$ cat src/rtl/ex_issue_stage.sv
// ex_issue_stage
//   ID/EX stage feeding the execute-stage ALU. Captures decoded operands and
//   control from decode. Single-cycle ops are presented to the ALU for one
//   cycle. Mul/div (func 1000/1001) hold frozen operands for MULDIV_LAT
//   cycles while stalling the front end, then flag the result as valid.
//
//   Optional feature macro: FORWARD_EN
//     defined   - EX/MEM and MEM/WB forwarding muxes on both operands
//                 (EX/MEM has priority, register 0 never forwarded,
//                 immediates never forwarded).
//     undefined - operands come only from id_rs_val / id_rt_val; the
//                 exmem_* / memwb_* inputs are ignored.
//
// Ports:
//   clk, rst_n          clock (rising edge), synchronous active-low reset
//   id_valid            decode presents an instruction
//   id_rs_val/id_rt_val register-file reads (rt may carry an immediate)
//   id_rs/id_rt         source register numbers
//   id_use_imm          operand 2 is an immediate
//   id_rd/id_reg_write  destination register and its write enable
//   id_alu_ctrl/id_func ALU operation code and function field
//   flush               kill the instruction held in EX
//   exmem_*/memwb_*     later-stage destination, write enable and result
//   stall               hold IF/ID; decode keeps its outputs stable
//   alu_in1/alu_in2     ALU operands
//   alu_ctrl/alu_func   ALU control
//   ex_rd/ex_reg_write  destination and write enable for EX/MEM
//   ex_valid            EX/MEM captures the ALU result this cycle
module ex_issue_stage #(
  parameter int DATA_W     = 16,
  parameter int REG_AW     = 3,
  parameter int MULDIV_LAT = 17
) (
  input  logic              clk,
  input  logic              rst_n,
  input  logic              id_valid,
  input  logic [DATA_W-1:0] id_rs_val,
  input  logic [DATA_W-1:0] id_rt_val,
  input  logic [REG_AW-1:0] id_rs,
  input  logic [REG_AW-1:0] id_rt,
  input  logic              id_use_imm,
  input  logic [REG_AW-1:0] id_rd,
  input  logic              id_reg_write,
  input  logic [2:0]        id_alu_ctrl,
  input  logic [3:0]        id_func,
  input  logic              flush,
  input  logic [REG_AW-1:0] exmem_rd,
  input  logic [REG_AW-1:0] memwb_rd,
  input  logic              exmem_wr,
  input  logic              memwb_wr,
  input  logic [DATA_W-1:0] exmem_val,
  input  logic [DATA_W-1:0] memwb_val,
  output logic              stall,
  output logic [DATA_W-1:0] alu_in1,
  output logic [DATA_W-1:0] alu_in2,
  output logic [2:0]        alu_ctrl,
  output logic [3:0]        alu_func,
  output logic [REG_AW-1:0] ex_rd,
  output logic              ex_reg_write,
  output logic              ex_valid
);

  localparam int               CNT_W    = $clog2(MULDIV_LAT);
  localparam logic [CNT_W-1:0] CNT_LOAD = CNT_W'(MULDIV_LAT - 1);
  localparam logic [CNT_W-1:0] CNT_ONE  = CNT_W'(1);

  typedef enum logic [1:0] {IDLE, EXEC, BUSY} state_t;

  state_t                    state_p1, state_nxt;
  logic [CNT_W-1:0]          cnt_p1, cnt_nxt;
  logic                      first_p1, first_nxt;
  logic                      load;
  logic                      is_muldiv;

  logic signed [DATA_W-1:0]  rs_val_p1, rt_val_p1;
  logic signed [DATA_W-1:0]  hold1_p1, hold2_p1;
  logic signed [DATA_W-1:0]  op1_fwd, op2_fwd;
  logic [REG_AW-1:0]         rd_p1;
  logic                      reg_write_p1;
  logic [2:0]                ctrl_p1;
  logic [3:0]                func_p1;

`ifdef FORWARD_EN
  logic [REG_AW-1:0]         rs_p1, rt_p1;
  logic                      use_imm_p1;
`else
  logic                      unused_fwd_inputs;
  assign unused_fwd_inputs = ^{id_rs, id_rt, id_use_imm, exmem_rd, memwb_rd,
                               exmem_wr, memwb_wr, exmem_val, memwb_val};
`endif

  assign is_muldiv = (id_func == 4'b1000) || (id_func == 4'b1001);

  // Next-state and control outputs
  always_comb begin
    state_nxt = state_p1;
    cnt_nxt   = cnt_p1;
    first_nxt = 1'b0;
    stall     = (state_p1 == BUSY) && (cnt_p1 != '0);
    // A flush kills whatever sits in EX, including a result in its last cycle.
    ex_valid  = ((state_p1 == EXEC) || ((state_p1 == BUSY) && (cnt_p1 == '0))) && !flush;
    // Bubbles and flushed captures leave the held fields untouched.
    load      = !stall && id_valid && !flush;
    if (stall) begin
      if (flush) begin
        state_nxt = IDLE;
        cnt_nxt   = '0;
      end else begin
        cnt_nxt = cnt_p1 - CNT_ONE;
      end
    end else if (load) begin
      first_nxt = 1'b1;
      if (is_muldiv) begin
        state_nxt = BUSY;
        cnt_nxt   = CNT_LOAD;
      end else begin
        state_nxt = EXEC;
        cnt_nxt   = '0;
      end
    end else begin
      state_nxt = IDLE;
      cnt_nxt   = '0;
    end
  end

  // Operand forwarding against the captured source registers
  always_comb begin
    op1_fwd = rs_val_p1;
    op2_fwd = rt_val_p1;
`ifdef FORWARD_EN
    if (rs_p1 != '0) begin
      if (exmem_wr && (exmem_rd == rs_p1))
        op1_fwd = $signed(exmem_val);
      else if (memwb_wr && (memwb_rd == rs_p1))
        op1_fwd = $signed(memwb_val);
    end
    if (!use_imm_p1 && (rt_p1 != '0)) begin
      if (exmem_wr && (exmem_rd == rt_p1))
        op2_fwd = $signed(exmem_val);
      else if (memwb_wr && (memwb_rd == rt_p1))
        op2_fwd = $signed(memwb_val);
    end
`endif
  end

  // ---- ID/EX boundary: capture, counter and operand hold registers ----
  always_ff @(posedge clk) begin
    if (!rst_n) begin
      state_p1     <= IDLE;
      cnt_p1       <= '0;
      first_p1     <= 1'b0;
      rs_val_p1    <= '0;
      rt_val_p1    <= '0;
      hold1_p1     <= '0;
      hold2_p1     <= '0;
      rd_p1        <= '0;
      reg_write_p1 <= 1'b0;
      ctrl_p1      <= '0;
      func_p1      <= '0;
`ifdef FORWARD_EN
      rs_p1        <= '0;
      rt_p1        <= '0;
      use_imm_p1   <= 1'b0;
`endif
    end else begin
      state_p1 <= state_nxt;
      cnt_p1   <= cnt_nxt;
      first_p1 <= first_nxt;
      if (load) begin
        rs_val_p1    <= $signed(id_rs_val);
        rt_val_p1    <= $signed(id_rt_val);
        rd_p1        <= id_rd;
        reg_write_p1 <= id_reg_write;
        ctrl_p1      <= id_alu_ctrl;
        func_p1      <= id_func;
`ifdef FORWARD_EN
        rs_p1        <= id_rs;
        rt_p1        <= id_rt;
        use_imm_p1   <= id_use_imm;
`endif
      end
      // Later stages drain during a mul/div stall, so the operands resolved
      // in the first EX cycle are frozen here for the rest of the occupancy.
      if (first_p1) begin
        hold1_p1 <= op1_fwd;
        hold2_p1 <= op2_fwd;
      end
    end
  end

  // ---- EX outputs to the ALU and EX/MEM ----
  assign alu_in1      = first_p1 ? op1_fwd : hold1_p1;
  assign alu_in2      = first_p1 ? op2_fwd : hold2_p1;
  assign alu_ctrl     = ctrl_p1;
  assign alu_func     = func_p1;
  assign ex_rd        = rd_p1;
  assign ex_reg_write = reg_write_p1 && ex_valid;

endmodule

$ cat config.mk
export PLATFORM = ihp-sg13g2
export DESIGN_NAME = ex_issue_stage
export DESIGN_NICKNAME = d
export VERILOG_FILES = /design/src/rtl/ex_issue_stage.sv
export SDC_FILE = /design/constraint.sdc
export NUM_CORES = 1
export LEC_CHECK = 0
export BUFFER_PORTS_ARGS = -buffer_cell sg13g2_buf_1
export CAP_MARGIN = 20
export CORE_UTILIZATION = 46
export CTS_BUF_LIST = sg13g2_buf_16
export DETAILED_ROUTE_END_ITERATION = 8
export GPL_TIMING_DRIVEN = 1
export MAX_ROUTING_LAYER = Metal4
export PLACE_DENSITY = 0.78
export SETUP_SLACK_MARGIN = 0.5
export SYNTH_ARGS = -nofsm -noshare
export SYNTH_HDL_FRONTEND = slang
export SYNTH_SLANG_ARGS = --single-unit
$ cat constraint.sdc
create_clock -name clk -period 1.2 [get_ports clk]
set_input_delay 0.24 -clock clk [delete_from_list [all_inputs] [get_ports clk]]
set_output_delay 0.24 -clock clk [all_outputs]
set_load 0.01 [all_outputs]
# Yosys cells after proc, flatten, opt, wreduce, memory -nomap -nowiden
# Index checks and enable logic that the tools add are counted.
# word_totals
wordCells	42
register_bits	83
out_inout_bits	45
input_bits	94
# classes
n_reduce_logical	13
muxes	11
n_bitwise	1
eq_ne	5
add_sub_neg	1
# op_table
operator	count
$mux W16	2
$mux W5	4
$eq A4 B4 Y1 const B	2
$mux W2	4
$logic_and A1 B1 Y1	6
$logic_not A5 Y1	1
$reduce_bool A5 Y1	1
$sub A5 B1 Y5 const B	1
$eq A2 B1 Y1 const B	1
$eq A2 B2 Y1 const B	1
$logic_not A1 Y1	2
$logic_or A1 B1 Y1	2
$ne A2 B2 Y1 const B	1
$reduce_or A2 Y1	1
$mux W1	1
$not A1 Y1	1

# Depth between registers and ports, before layout
# Gate-level depths: netlist of the first run.
# depth
word_depth	7
mapped_depth	7
ltp_nobuf	5

# Worst setup path after synthesis of the first run
# OpenSTA, ideal clock, no wires.
# synth_path
kind	register to register
start	register cnt_p1[0]
end	register ctrl_p1[0], in the netlist alu_ctrl[0]
period_less_slack_ps	1089
setup_ps	122
path_slack_ps	111
n_path_buf	3
path_stages_with_launch	8
required_time_ps	1078
arrival_ps	968
path_cell_list	dfrbpq_1 -> or4_1 -> o21ai_1 -> buf_2 -> and2_1 -> buf_8 -> buf_8 -> o21ai_1
# synth_between
elab_chain_cells	5
# synth_rtl
element	line_no	text
start: declaration	70	logic [CNT_W-1:0] cnt_p1, cnt_nxt;
start signal: assignment	167	cnt_p1 <= cnt_nxt;
$reduce_bool A5 Y1	99	stall = (state_p1 == BUSY) && (cnt_p1 != '0);
$logic_and A1 B1 Y1	99	
$logic_not A1 Y1	103	load = !stall && id_valid && !flush;
$logic_and A1 B1 Y1 (2 in a row)	103	
end signal: assignment	174	ctrl_p1 <= id_alu_ctrl;
end: declaration	80	logic [2:0] ctrl_p1;
# Every way passes these cells.
# A chain may end at the register's enable or synchronous reset.

# Worst setup path after layout of the first run
# layout_path
start	register cnt_p1[1]
end	register cnt_p1[4]
# layout_between
elab_chain_cells	7
elab_cells_between_ends	9
classes_between	1 x add/sub; 3 x mux; 5 x reduce/logical
# layout_rtl
element	line_no	text
branches (longest 6 deep; another with $sub A5 B1 Y5)	n/a	
$mux W5 (*)	104	if (stall) begin
# Mark *: on every way between the ends.

==> reports/results.ini, run 1 <==
[status]
status = complete, but fails checks
violations = fanout limit, setup timing

[die]
core-area_sq_um = 14100
initial_core_util_pct = 47.5
die-area_sq_um = 24300
die_w_um = 156
tap-cell-count = 0
ioPinCount = 139
num_rows = 31
die_h_um = 156

[min_path]
hold_depth = 3
hold_start = id_rt_val[3]
min_to = op2_fwd[3]
min_path_type = in2reg

[place]
dp_hpwl_mm = 10.1
portBuffers = 91
gp_congestion = 0.645
dp_cells = 538

[global_route]
antenna_found_initial = 0
grt_usage_pct = 11.4
grt.busiest_layer = Metal2
metal4_usage_pct = 0
grt_use_metal2_pct = 22.1
grt_pass1_vias = 3398
grt_max_degree = 17
overflow = 0
grtUsagemetal3_pct = 11.9
grt_pass1_wl_mm = 22.2

[timing]
finalCriticalPeriod_ps = 1270
rsz0062_at_grt = yes
report.final.slew_viol_count = 0
clock_skew_ps = 4.60
drv_fanout = 1
max_slew_margin_pct = 89.9
holdWs_ps = 192
tns_ps = -699
setup_violations = 40
tightest_slew_ps = 252
setup_slack_ps = -67.6
fmax_ghz = 0.789
hold_violations = 0
period_share_pct = 106

[layout]
nFillCells = 565
fin_nets = 717
drive_above_1_share_pct = 20.0
antennaDiodeCount = 0
fin_cells = 634
multi_input_area_sq_um = 2330
ff_latch_area_sq_um = 4080
area_growth_pct = 55.6
fin_util_pct = 73.9

[critical_path]
crit_fanout = 6
cp.arrival_ps = 1340
r2r_end = cnt_p1[4]
required_ps = 1270
cp-start-kind = flop
crit_path_end_kind = flop
r2r-start = cnt_p1[1]
critPathKind = reg2reg
ff2ff_path_depth = 8
reg2reg_slack_ps = -70

[clock_network]
cts_root_buf = buf_16
ctsLongestPathBuffers = 2
clk_latency_ps = 210
cts_sinks = 83
cts-htree-levels = 4
cts_buffers = 17
path_clk_slew_ps = 20
cts_tree = done
cts_hold_buffers = 0

[power_and_ir_drop]
finalPower_mw = 7.29
ir_drop_mv = 28.1
p_per_area_nw_per_um2 = 698
p_leak_nw = 332

[synth]
ys_warn_count = 1
ys_types = 20
syn_inst = 339
synth_area_sq_um = 6710
ys_seq_area_share_pct = 60.6
ys_seq_elements = 83
avgSynthCellArea_sq_um = 19.8

[job]
drv_cap = 0

[drt]
drc = 0
firstDrtPassIters = 6
drt_iter0_markers = 142
vias = 3299
wirelength_mm = 14.8
viasPerCell = 5.20
wl_per_cell_um = 23.4
detail-route-antenna-nets = 0

==> worst max path at each step <==
stage | startpoint | end | depth (start not counted) | slack [ps]
6_report | cnt_p1[1] | cnt_p1[4] | 8 | -70
5_1_grt | cnt_p1[1] | cnt_p1[4] | 8 | -160
3_3_place_gp | cnt_p1[3] | op2_fwd[6] | 6 | -60
4_1_cts | cnt_p1[1] | ex_reg_write | 6 | -70
3_5_place_dp | cnt_p1[1] | op2_fwd[11] | 6 | -80
2_1_floorplan | cnt_p1[1] | alu_ctrl[0] | 7 | 130
==> power by group <==
part / internal [mW] / total [mW] / switching (mW)
clock network: 2.07 / 2.99 / 0.912
logic: 0.224 / 0.422 / 0.199
registers: 3.85 / 3.88 / 0.0269
==> final cells by class <==
class | instances | area share, %
sequential | 83 | 39.1
timing repair buffer | 215 | 24.5
inverter | 3 | 0.209
tie | 83 | 5.77
clock buffer | 17 | 7.39
clock inverter | 13 | 0.678
multi-input combinational | 220 | 22.4
==> stage by stage <==
stage | setup WS [ps] | instance area [sq um]
after global routing | -164 | 10400
after CTS | -73.7 | 10000
after global placement | -61.3 | 8310
final | -67.6 | 10400
after floorplan | 133 | 7480
after detailed placement | -77.2 | 8310
==> flip-flops by register name, indices dropped and copies added (netlist names), 2 cells and up <==
signal,count
alu_func,4
hold1_p1,16
alu_ctrl,3
hold2_p1,16
ex_rd,3
state_p1,2
op1_fwd,16
op2_fwd,16
cnt_p1,5
==> synthesized netlist by cell type, drive strengths merged <==
master	count	area (sq um)
xor2	1	14.5
o21ai	47	426
buf	32	323
or3	1	12.7
tiehi	1	7.26
nor2	3	21.8
nand2	46	334
nor2b	4	36.3
nand4	44	479
inv	3	16.3
or4	1	14.5
a21oi	3	27.2
nor4	1	10.9
nand3	2	18.1
mux2	32	581
and2	34	308
nand2b	1	9.07
dfrbpq	83	4070
==> cells by family (layout without fill, tap and decap cells) <==
kind of cell           after synthesis  in the layout  synth area share (%)
AND/OR/NAND/NOR                    137            137                  18.6
multiplexers                        32             32                  8.66
buffers and inverters               35            248                  5.06
AO/OA/AOI/OAI                       50             50                  6.76
other                                1             83                 0.108
XOR/XNOR                             1              1                 0.216
flip-flops                          83             83                  60.6
==> critical path: stages (launching register included) <==
cell	delay, ps
dfrbpq_2	190
or4_1	230
o21ai_1	140
buf_4	150
buf_8	80
buf_16	70
nand3_1	80
buf_4	110
o21ai_1	90
==> per-layer routing <==
layer	wire (um)	vias up	share of wire, %
Metal4	270	0	1.8
Metal5	0	-	0
Metal2	8570	1472	58
Metal3	5970	70	40
Metal1	-	1757	-
==> timing repair <==
item | 4_1_cts | 5_1_grt
setup buffers | 39 | 27
pin swaps | 53 | 21
endpoints found under the hold margin | 0 | 0
setup endpoints to repair | 127 | 127
gates resized for setup | 91 | 26
==> cell usage in the layout (no fill, tap or decap), drive strengths merged <==
cell / netlist / layout
a21oi: 3 / 3
and2: 34 / 34
buf: 32 / 232
dfrbpq: 83 / 83
inv: 3 / 16
mux2: 32 / 32
nand2: 46 / 46
nand2b: 1 / 1
nand3: 2 / 2
nand4: 44 / 44
nor2: 3 / 3
nor2b: 4 / 4
nor4: 1 / 1
o21ai: 47 / 47
or3: 1 / 1
or4: 1 / 1
tiehi: 1 / 83
xor2: 1 / 1
No activity file was read; power rests on OpenSTA's default activity.
==> run 2: changes to the inputs <==
--- a/config.mk
+++ b/config.mk
@@ -7,13 +7,16 @@
 export LEC_CHECK = 0
 export BUFFER_PORTS_ARGS = -buffer_cell sg13g2_buf_1
 export CAP_MARGIN = 20
+export CORE_MARGIN = 17
 export CORE_UTILIZATION = 46
 export CTS_BUF_LIST = sg13g2_buf_16
 export DETAILED_ROUTE_END_ITERATION = 8
 export GPL_TIMING_DRIVEN = 1
+export HOLD_SLACK_MARGIN = 0.1
 export MAX_ROUTING_LAYER = Metal4
 export PLACE_DENSITY = 0.78
 export SETUP_SLACK_MARGIN = 0.5
+export SLEW_MARGIN = 20
 export SYNTH_ARGS = -nofsm -noshare
 export SYNTH_HDL_FRONTEND = slang
 export SYNTH_SLANG_ARGS = --single-unit
==> run 2 against run 1 <==
- the flow still finishes with violations (fanout limit, setup timing)
- core utilization fell by 0.52 points
- global-route usage rose by 0.22 points
- non-clock buffer count fell by 3
- critical path type is now reg2out
- largest power group unchanged
==> reports/results.ini, run 2 (synthesized netlist as in run 1, its figures left out) <==
[timing]
setup_violations = 3
max_slew_margin_pct = 92.6
setup_slack_ps = -57.0
fmax_ghz = 0.796
hold_violations = 0
period_share_pct = 105
tns_ps = -123
tightest_slew_ps = 185
finalCriticalPeriod_ps = 1260
rsz0062_at_grt = yes
drv_fanout = 1
clock_skew_ps = 5.15
report.final.slew_viol_count = 0

[drt]
wl_per_cell_um = 22.8
wl_metal2_mm = 8.06
drc = 0
vias = 3311
wirelength_mm = 14.4
wl_metal4_um = 563
firstDrtPassIters = 4
viasPerCell = 5.25
metal3_length_mm = 5.79
drt_iter0_markers = 130
detail-route-antenna-nets = 0

[global_route]
grt_pass1_wl_mm = 22.3
grt_max_degree = 17
grt_pass1_vias = 3426
overflow = 0
antenna_found_initial = 0
grt_usage_pct = 11.6

[power_and_ir_drop]
p_per_area_nw_per_um2 = 705
ir_drop_mv = 13.0
p_leak_nw = 332
finalPower_mw = 7.28

[critical_path]
cp_slowest_cell = dfrbpq_2
required_ps = 960
crit_fanout = 2
path_buf_inv = 2
critPathTopFamily = simple AND/OR/NAND/NOR gates
critPathKind = reg2out
slowest_delay_ps = 190
cp_cell_sequence = buf_8, nor4_2, nand3_1, a21oi_2, and2_1, buf_2
cp-start-kind = flop
crit_path_end_kind = output port
cp.arrival_ps = 1020

[job]
drv_cap = 0

[die]
initial_core_util_pct = 47.7
tap-cell-count = 0
die_w_um = 155
num_rows = 31
core-area_sq_um = 14100
die_h_um = 155
ioPinCount = 139
die-area_sq_um = 23900

[place]
gp_congestion = 0.669
dp_cells = 541
portBuffers = 91
dpl_cell_area_sq_um = 8240
dp_hpwl_mm = 10.2

[layout]
fin_nets = 714
drive_above_1_share_pct = 19.5
antennaDiodeCount = 0
mostFrequentLayoutCells = 121 x buf_1, 83 x tiehi, 76 x dfrbpq_1
final_area_sq_um = 10300
area_growth_pct = 53.9
mostFrequentLayoutCell = buf_1
fin_cells = 631
fin_util_pct = 73.4

[status]
status = complete, but fails checks
violations = fanout limit, setup timing

[clock_network]
cts_tree = done
clk_latency_ps = 210
cts_buffers = 17
ctsLongestPathBuffers = 2
cts-htree-levels = 4
cts_root_buf = buf_16
cts_hold_buffers = 0
path_clk_slew_ps = 20
cts_sinks = 83

[min_path]
min_path_type = in2reg

## run 2: cell types whose count changed in the layout (fill, tap and decap cells not counted), sizes merged
cell  previous run  this run
buf            232       229
## run 2: through the flow
step | hold WS (ps) | setup slack (ps)
after global placement | 282 | -13.3
after global routing | 175 | -163
final | 187 | -57.0
after CTS | 170 | -76.9
after detailed placement | 285 | -50.9
after floorplan | 271 | 133
## run 2: final cells by class
class                      instances  area (sq um)
sequential                        83          4080
fill                             569          3740
timing repair buffer             212          2450
multi-input combinational        220          2330
clock buffer                      17           771
tie                               83           602
clock inverter                    13          70.8
inverter                           3          21.8
## run 2: what timing repair did
action                     in CTS  in global routing
gates resized for setup       104                 20
setup buffers                  37                 23
setup endpoints to repair     126                128
pin swaps                      59                 21
## run 2: report_power, final
| group | total, mW | switching, mW | internal, mW |
|---|---|---|---|
| logic | 0.414 | 0.197 | 0.217 |
| registers | 3.88 | 0.0262 | 3.85 |
| clock network | 2.99 | 0.911 | 2.07 |
## run 2: worst reg2reg max path, delay by kind of cell (launching register included)
family / cells / stage delay (ps)
AO/OA/AOI/OAI: 2 / 270
buffers and inverters: 2 / 230
AND/OR/NAND/NOR: 2 / 370
flip-flops: 1 / 170
## run 2: worst paths after layout
check	from	endpoint	slack [ps]	depth (start not counted)
max	cnt_p1[1]	ex_reg_write	-60	6
min	id_rt_val[10]	op2_fwd[10]	190	3
max reg2reg	cnt_p1[3]	state_p1[1]	20	6
min reg2reg	op2_fwd[13]	op2_fwd[13]	300	2
## run 2: metal layers
metal	track usage, %	vias up	share of wire, %
Metal1	-	1748	-
Metal2	22.2	1458	56
Metal3	12.2	105	40
Metal4	0.267	0	3.9
Metal5	-	-	0
==> run 3: changes to the inputs <==
==> constraint.sdc (replaced) <==
create_clock -name clk -period 1.1 [get_ports clk]
set_input_delay 0.22 -clock clk [delete_from_list [all_inputs] [get_ports clk]]
set_output_delay 0.22 -clock clk [all_outputs]
set_load 0.01 [all_outputs]
==> run 3 against run 2 <==
- the run still ends with fanout limit, setup timing unresolved
- clock skew about the same
- largest cell class unchanged
- largest power group unchanged
- clock power increased by 9.4%
- global-route usage increased by 0.18 points
- count of clock-buffer cells in the layout unchanged
- critical endpoint is now stall
==> reports/results.ini, run 3 (synthesized netlist as in run 1, its figures left out) <==
[drt]
detail-route-antenna-nets = 0
firstDrtPassIters = 4
wirelength_mm = 14.8
wl_metal2_mm = 8.66
viasPerCell = 5.16
drc = 0
wl_per_cell_um = 23.2
vias = 3284
metal3_length_mm = 5.92
drt_iter0_markers = 183
wl_metal4_um = 183

[global_route]
overflow = 0
grt_max_degree = 17
grt_pass1_vias = 3546
grt_pass1_wl_mm = 23.1
antenna_found_initial = 0
grt_usage_pct = 11.8

[place]
dp_hpwl_mm = 10.4
gp_congestion = 0.681
portBuffers = 91

[critical_path]
crit_path_end_kind = output port
required_ps = 880
cp_cell_sequence = or4_1, o21ai_1, buf_2, inv_4, buf_8
critPathKind = reg2out
critPathTopFamily = buffers and inverters
crit_fanout = 2
cp-start-kind = flop
slowest_delay_ps = 220
cp.arrival_ps = 1010
path_buf_inv = 3
reg2reg_slack_ps = -130
cp_slowest_cell = or4_1

[timing]
report.final.slew_viol_count = 0
setup_slack_ps = -127
fmax_ghz = 0.815
finalCriticalPeriod_ps = 1230
tightest_slew_ps = 164
period_share_pct = 112
rsz0062_at_grt = yes
setup_violations = 71
drv_fanout = 1
max_slew_margin_pct = 93.5
clock_skew_ps = 5.64
hold_violations = 0

[die]
ioPinCount = 139
die_h_um = 155
initial_core_util_pct = 47.7
die-area_sq_um = 23900
tap-cell-count = 0
die_w_um = 155
core-area_sq_um = 14100
num_rows = 31

[min_path]
min_path_type = in2reg

[clock_network]
cts_root_buf = buf_16
cts_sinks = 83
ctsLongestPathBuffers = 2
cts_tree = done
path_clk_slew_ps = 20
cts_hold_buffers = 0
cts_buffers = 17
clk_latency_ps = 210
cts-htree-levels = 4

[power_and_ir_drop]
finalPower_mw = 7.97
switching_share_pct = 15.8
p_leak_nw = 327
power_frac_clock_pct = 41.1
ir_drop_mv = 10.5
p_comb_share_pct = 5.7
p_per_area_nw_per_um2 = 776
pwr-share-seq_pct = 53.2
p_int_mw = 6.71
p_switching_mw = 1.26

[job]
drv_cap = 0

[layout]
mostFrequentLayoutCell = buf_1
mostFrequentLayoutCells = 126 x buf_1, 83 x tiehi, 75 x dfrbpq_1
antennaDiodeCount = 0
fin_util_pct = 73.0
ff_latch_area_sq_um = 4080
area_growth_pct = 53.2
drive_above_1_share_pct = 19.7
nFillCells = 592
multi_input_area_sq_um = 2330
fin_nets = 719

[status]
violations = fanout limit, setup timing
status = complete, but fails checks

run 3: cell count changes in the layout (fill, tap and decap cells not counted):
cell	before	now
buf_8	26	32
buf_1	121	126
buf_16	27	22
a21oi_1	1	0
a21oi_2	2	3
buf_2	54	53
dfrbpq_1	76	75
dfrbpq_2	7	8
nor2_1	2	1
nor2_2	1	2
nor2b_1	3	4
nor2b_2	1	0
run 3: power by group through the flow:
stage | sequential (mW) | clock (mW) | combinational [mW]
floorplan | 4.25 | 0 | 0.222
global placement | 4.26 | 0 | 0.354
detailed placement | 4.26 | 0 | 0.364
CTS | 4.23 | 3.31 | 0.422
global route | 4.24 | 3.42 | 0.501
finish | 4.24 | 3.27 | 0.457
run 3: cell type report:
cell class / instances / area share, %
timing repair buffer: 217 / 23.3
tie: 83 / 5.86
multi-input combinational: 220 / 22.7
sequential: 83 / 39.7
clock buffer: 17 / 7.51
inverter: 3 / 0.212
clock inverter: 13 / 0.689
run 3: worst paths after layout:
path	startpoint	to	depth (start not counted)
min	id_rs_val[6]	op1_fwd[6]	3
max	cnt_p1[1]	stall	5
min reg2reg	op1_fwd[15]	op1_fwd[15]	2
max reg2reg	cnt_p1[1]	op1_fwd[3]	7
run 3: routing by layer:
metal   part of all wire [%]  GRT usage (%)
Metal2                    59           22.6
Metal3                    40           12.5
Metal4                   1.2              0
Metal5                     0              -
run 3: through the flow:
step / setup WS, ps / setup TNS [ps] / instances / instance area, sq um / hold WS (ps)
2_1_floorplan: 33.0 / 0 / 421 / 7480 / 271
3_3_place_gp: -83.5 / -1820 / 547 / 8500 / 280
3_5_place_dp: -135 / -2390 / 549 / 8510 / 287
4_1_cts: -135 / -3030 / 623 / 9990 / 151
5_1_grt: -212 / -10620 / 636 / 10300 / 148
6_report: -127 / -5260 / 636 / 10300 / 171
run 3: worst min-delay path: stages:
cell     delay [ps]
buf_1            50
nand4_1          40
o21ai_1          40
run 3: repair_timing:
action | in CTS | in global routing
resized for setup | 73 | 26
endpoints found under the setup margin | 128 | 128
pin swaps | 57 | 11
setup buffers | 44 | 13
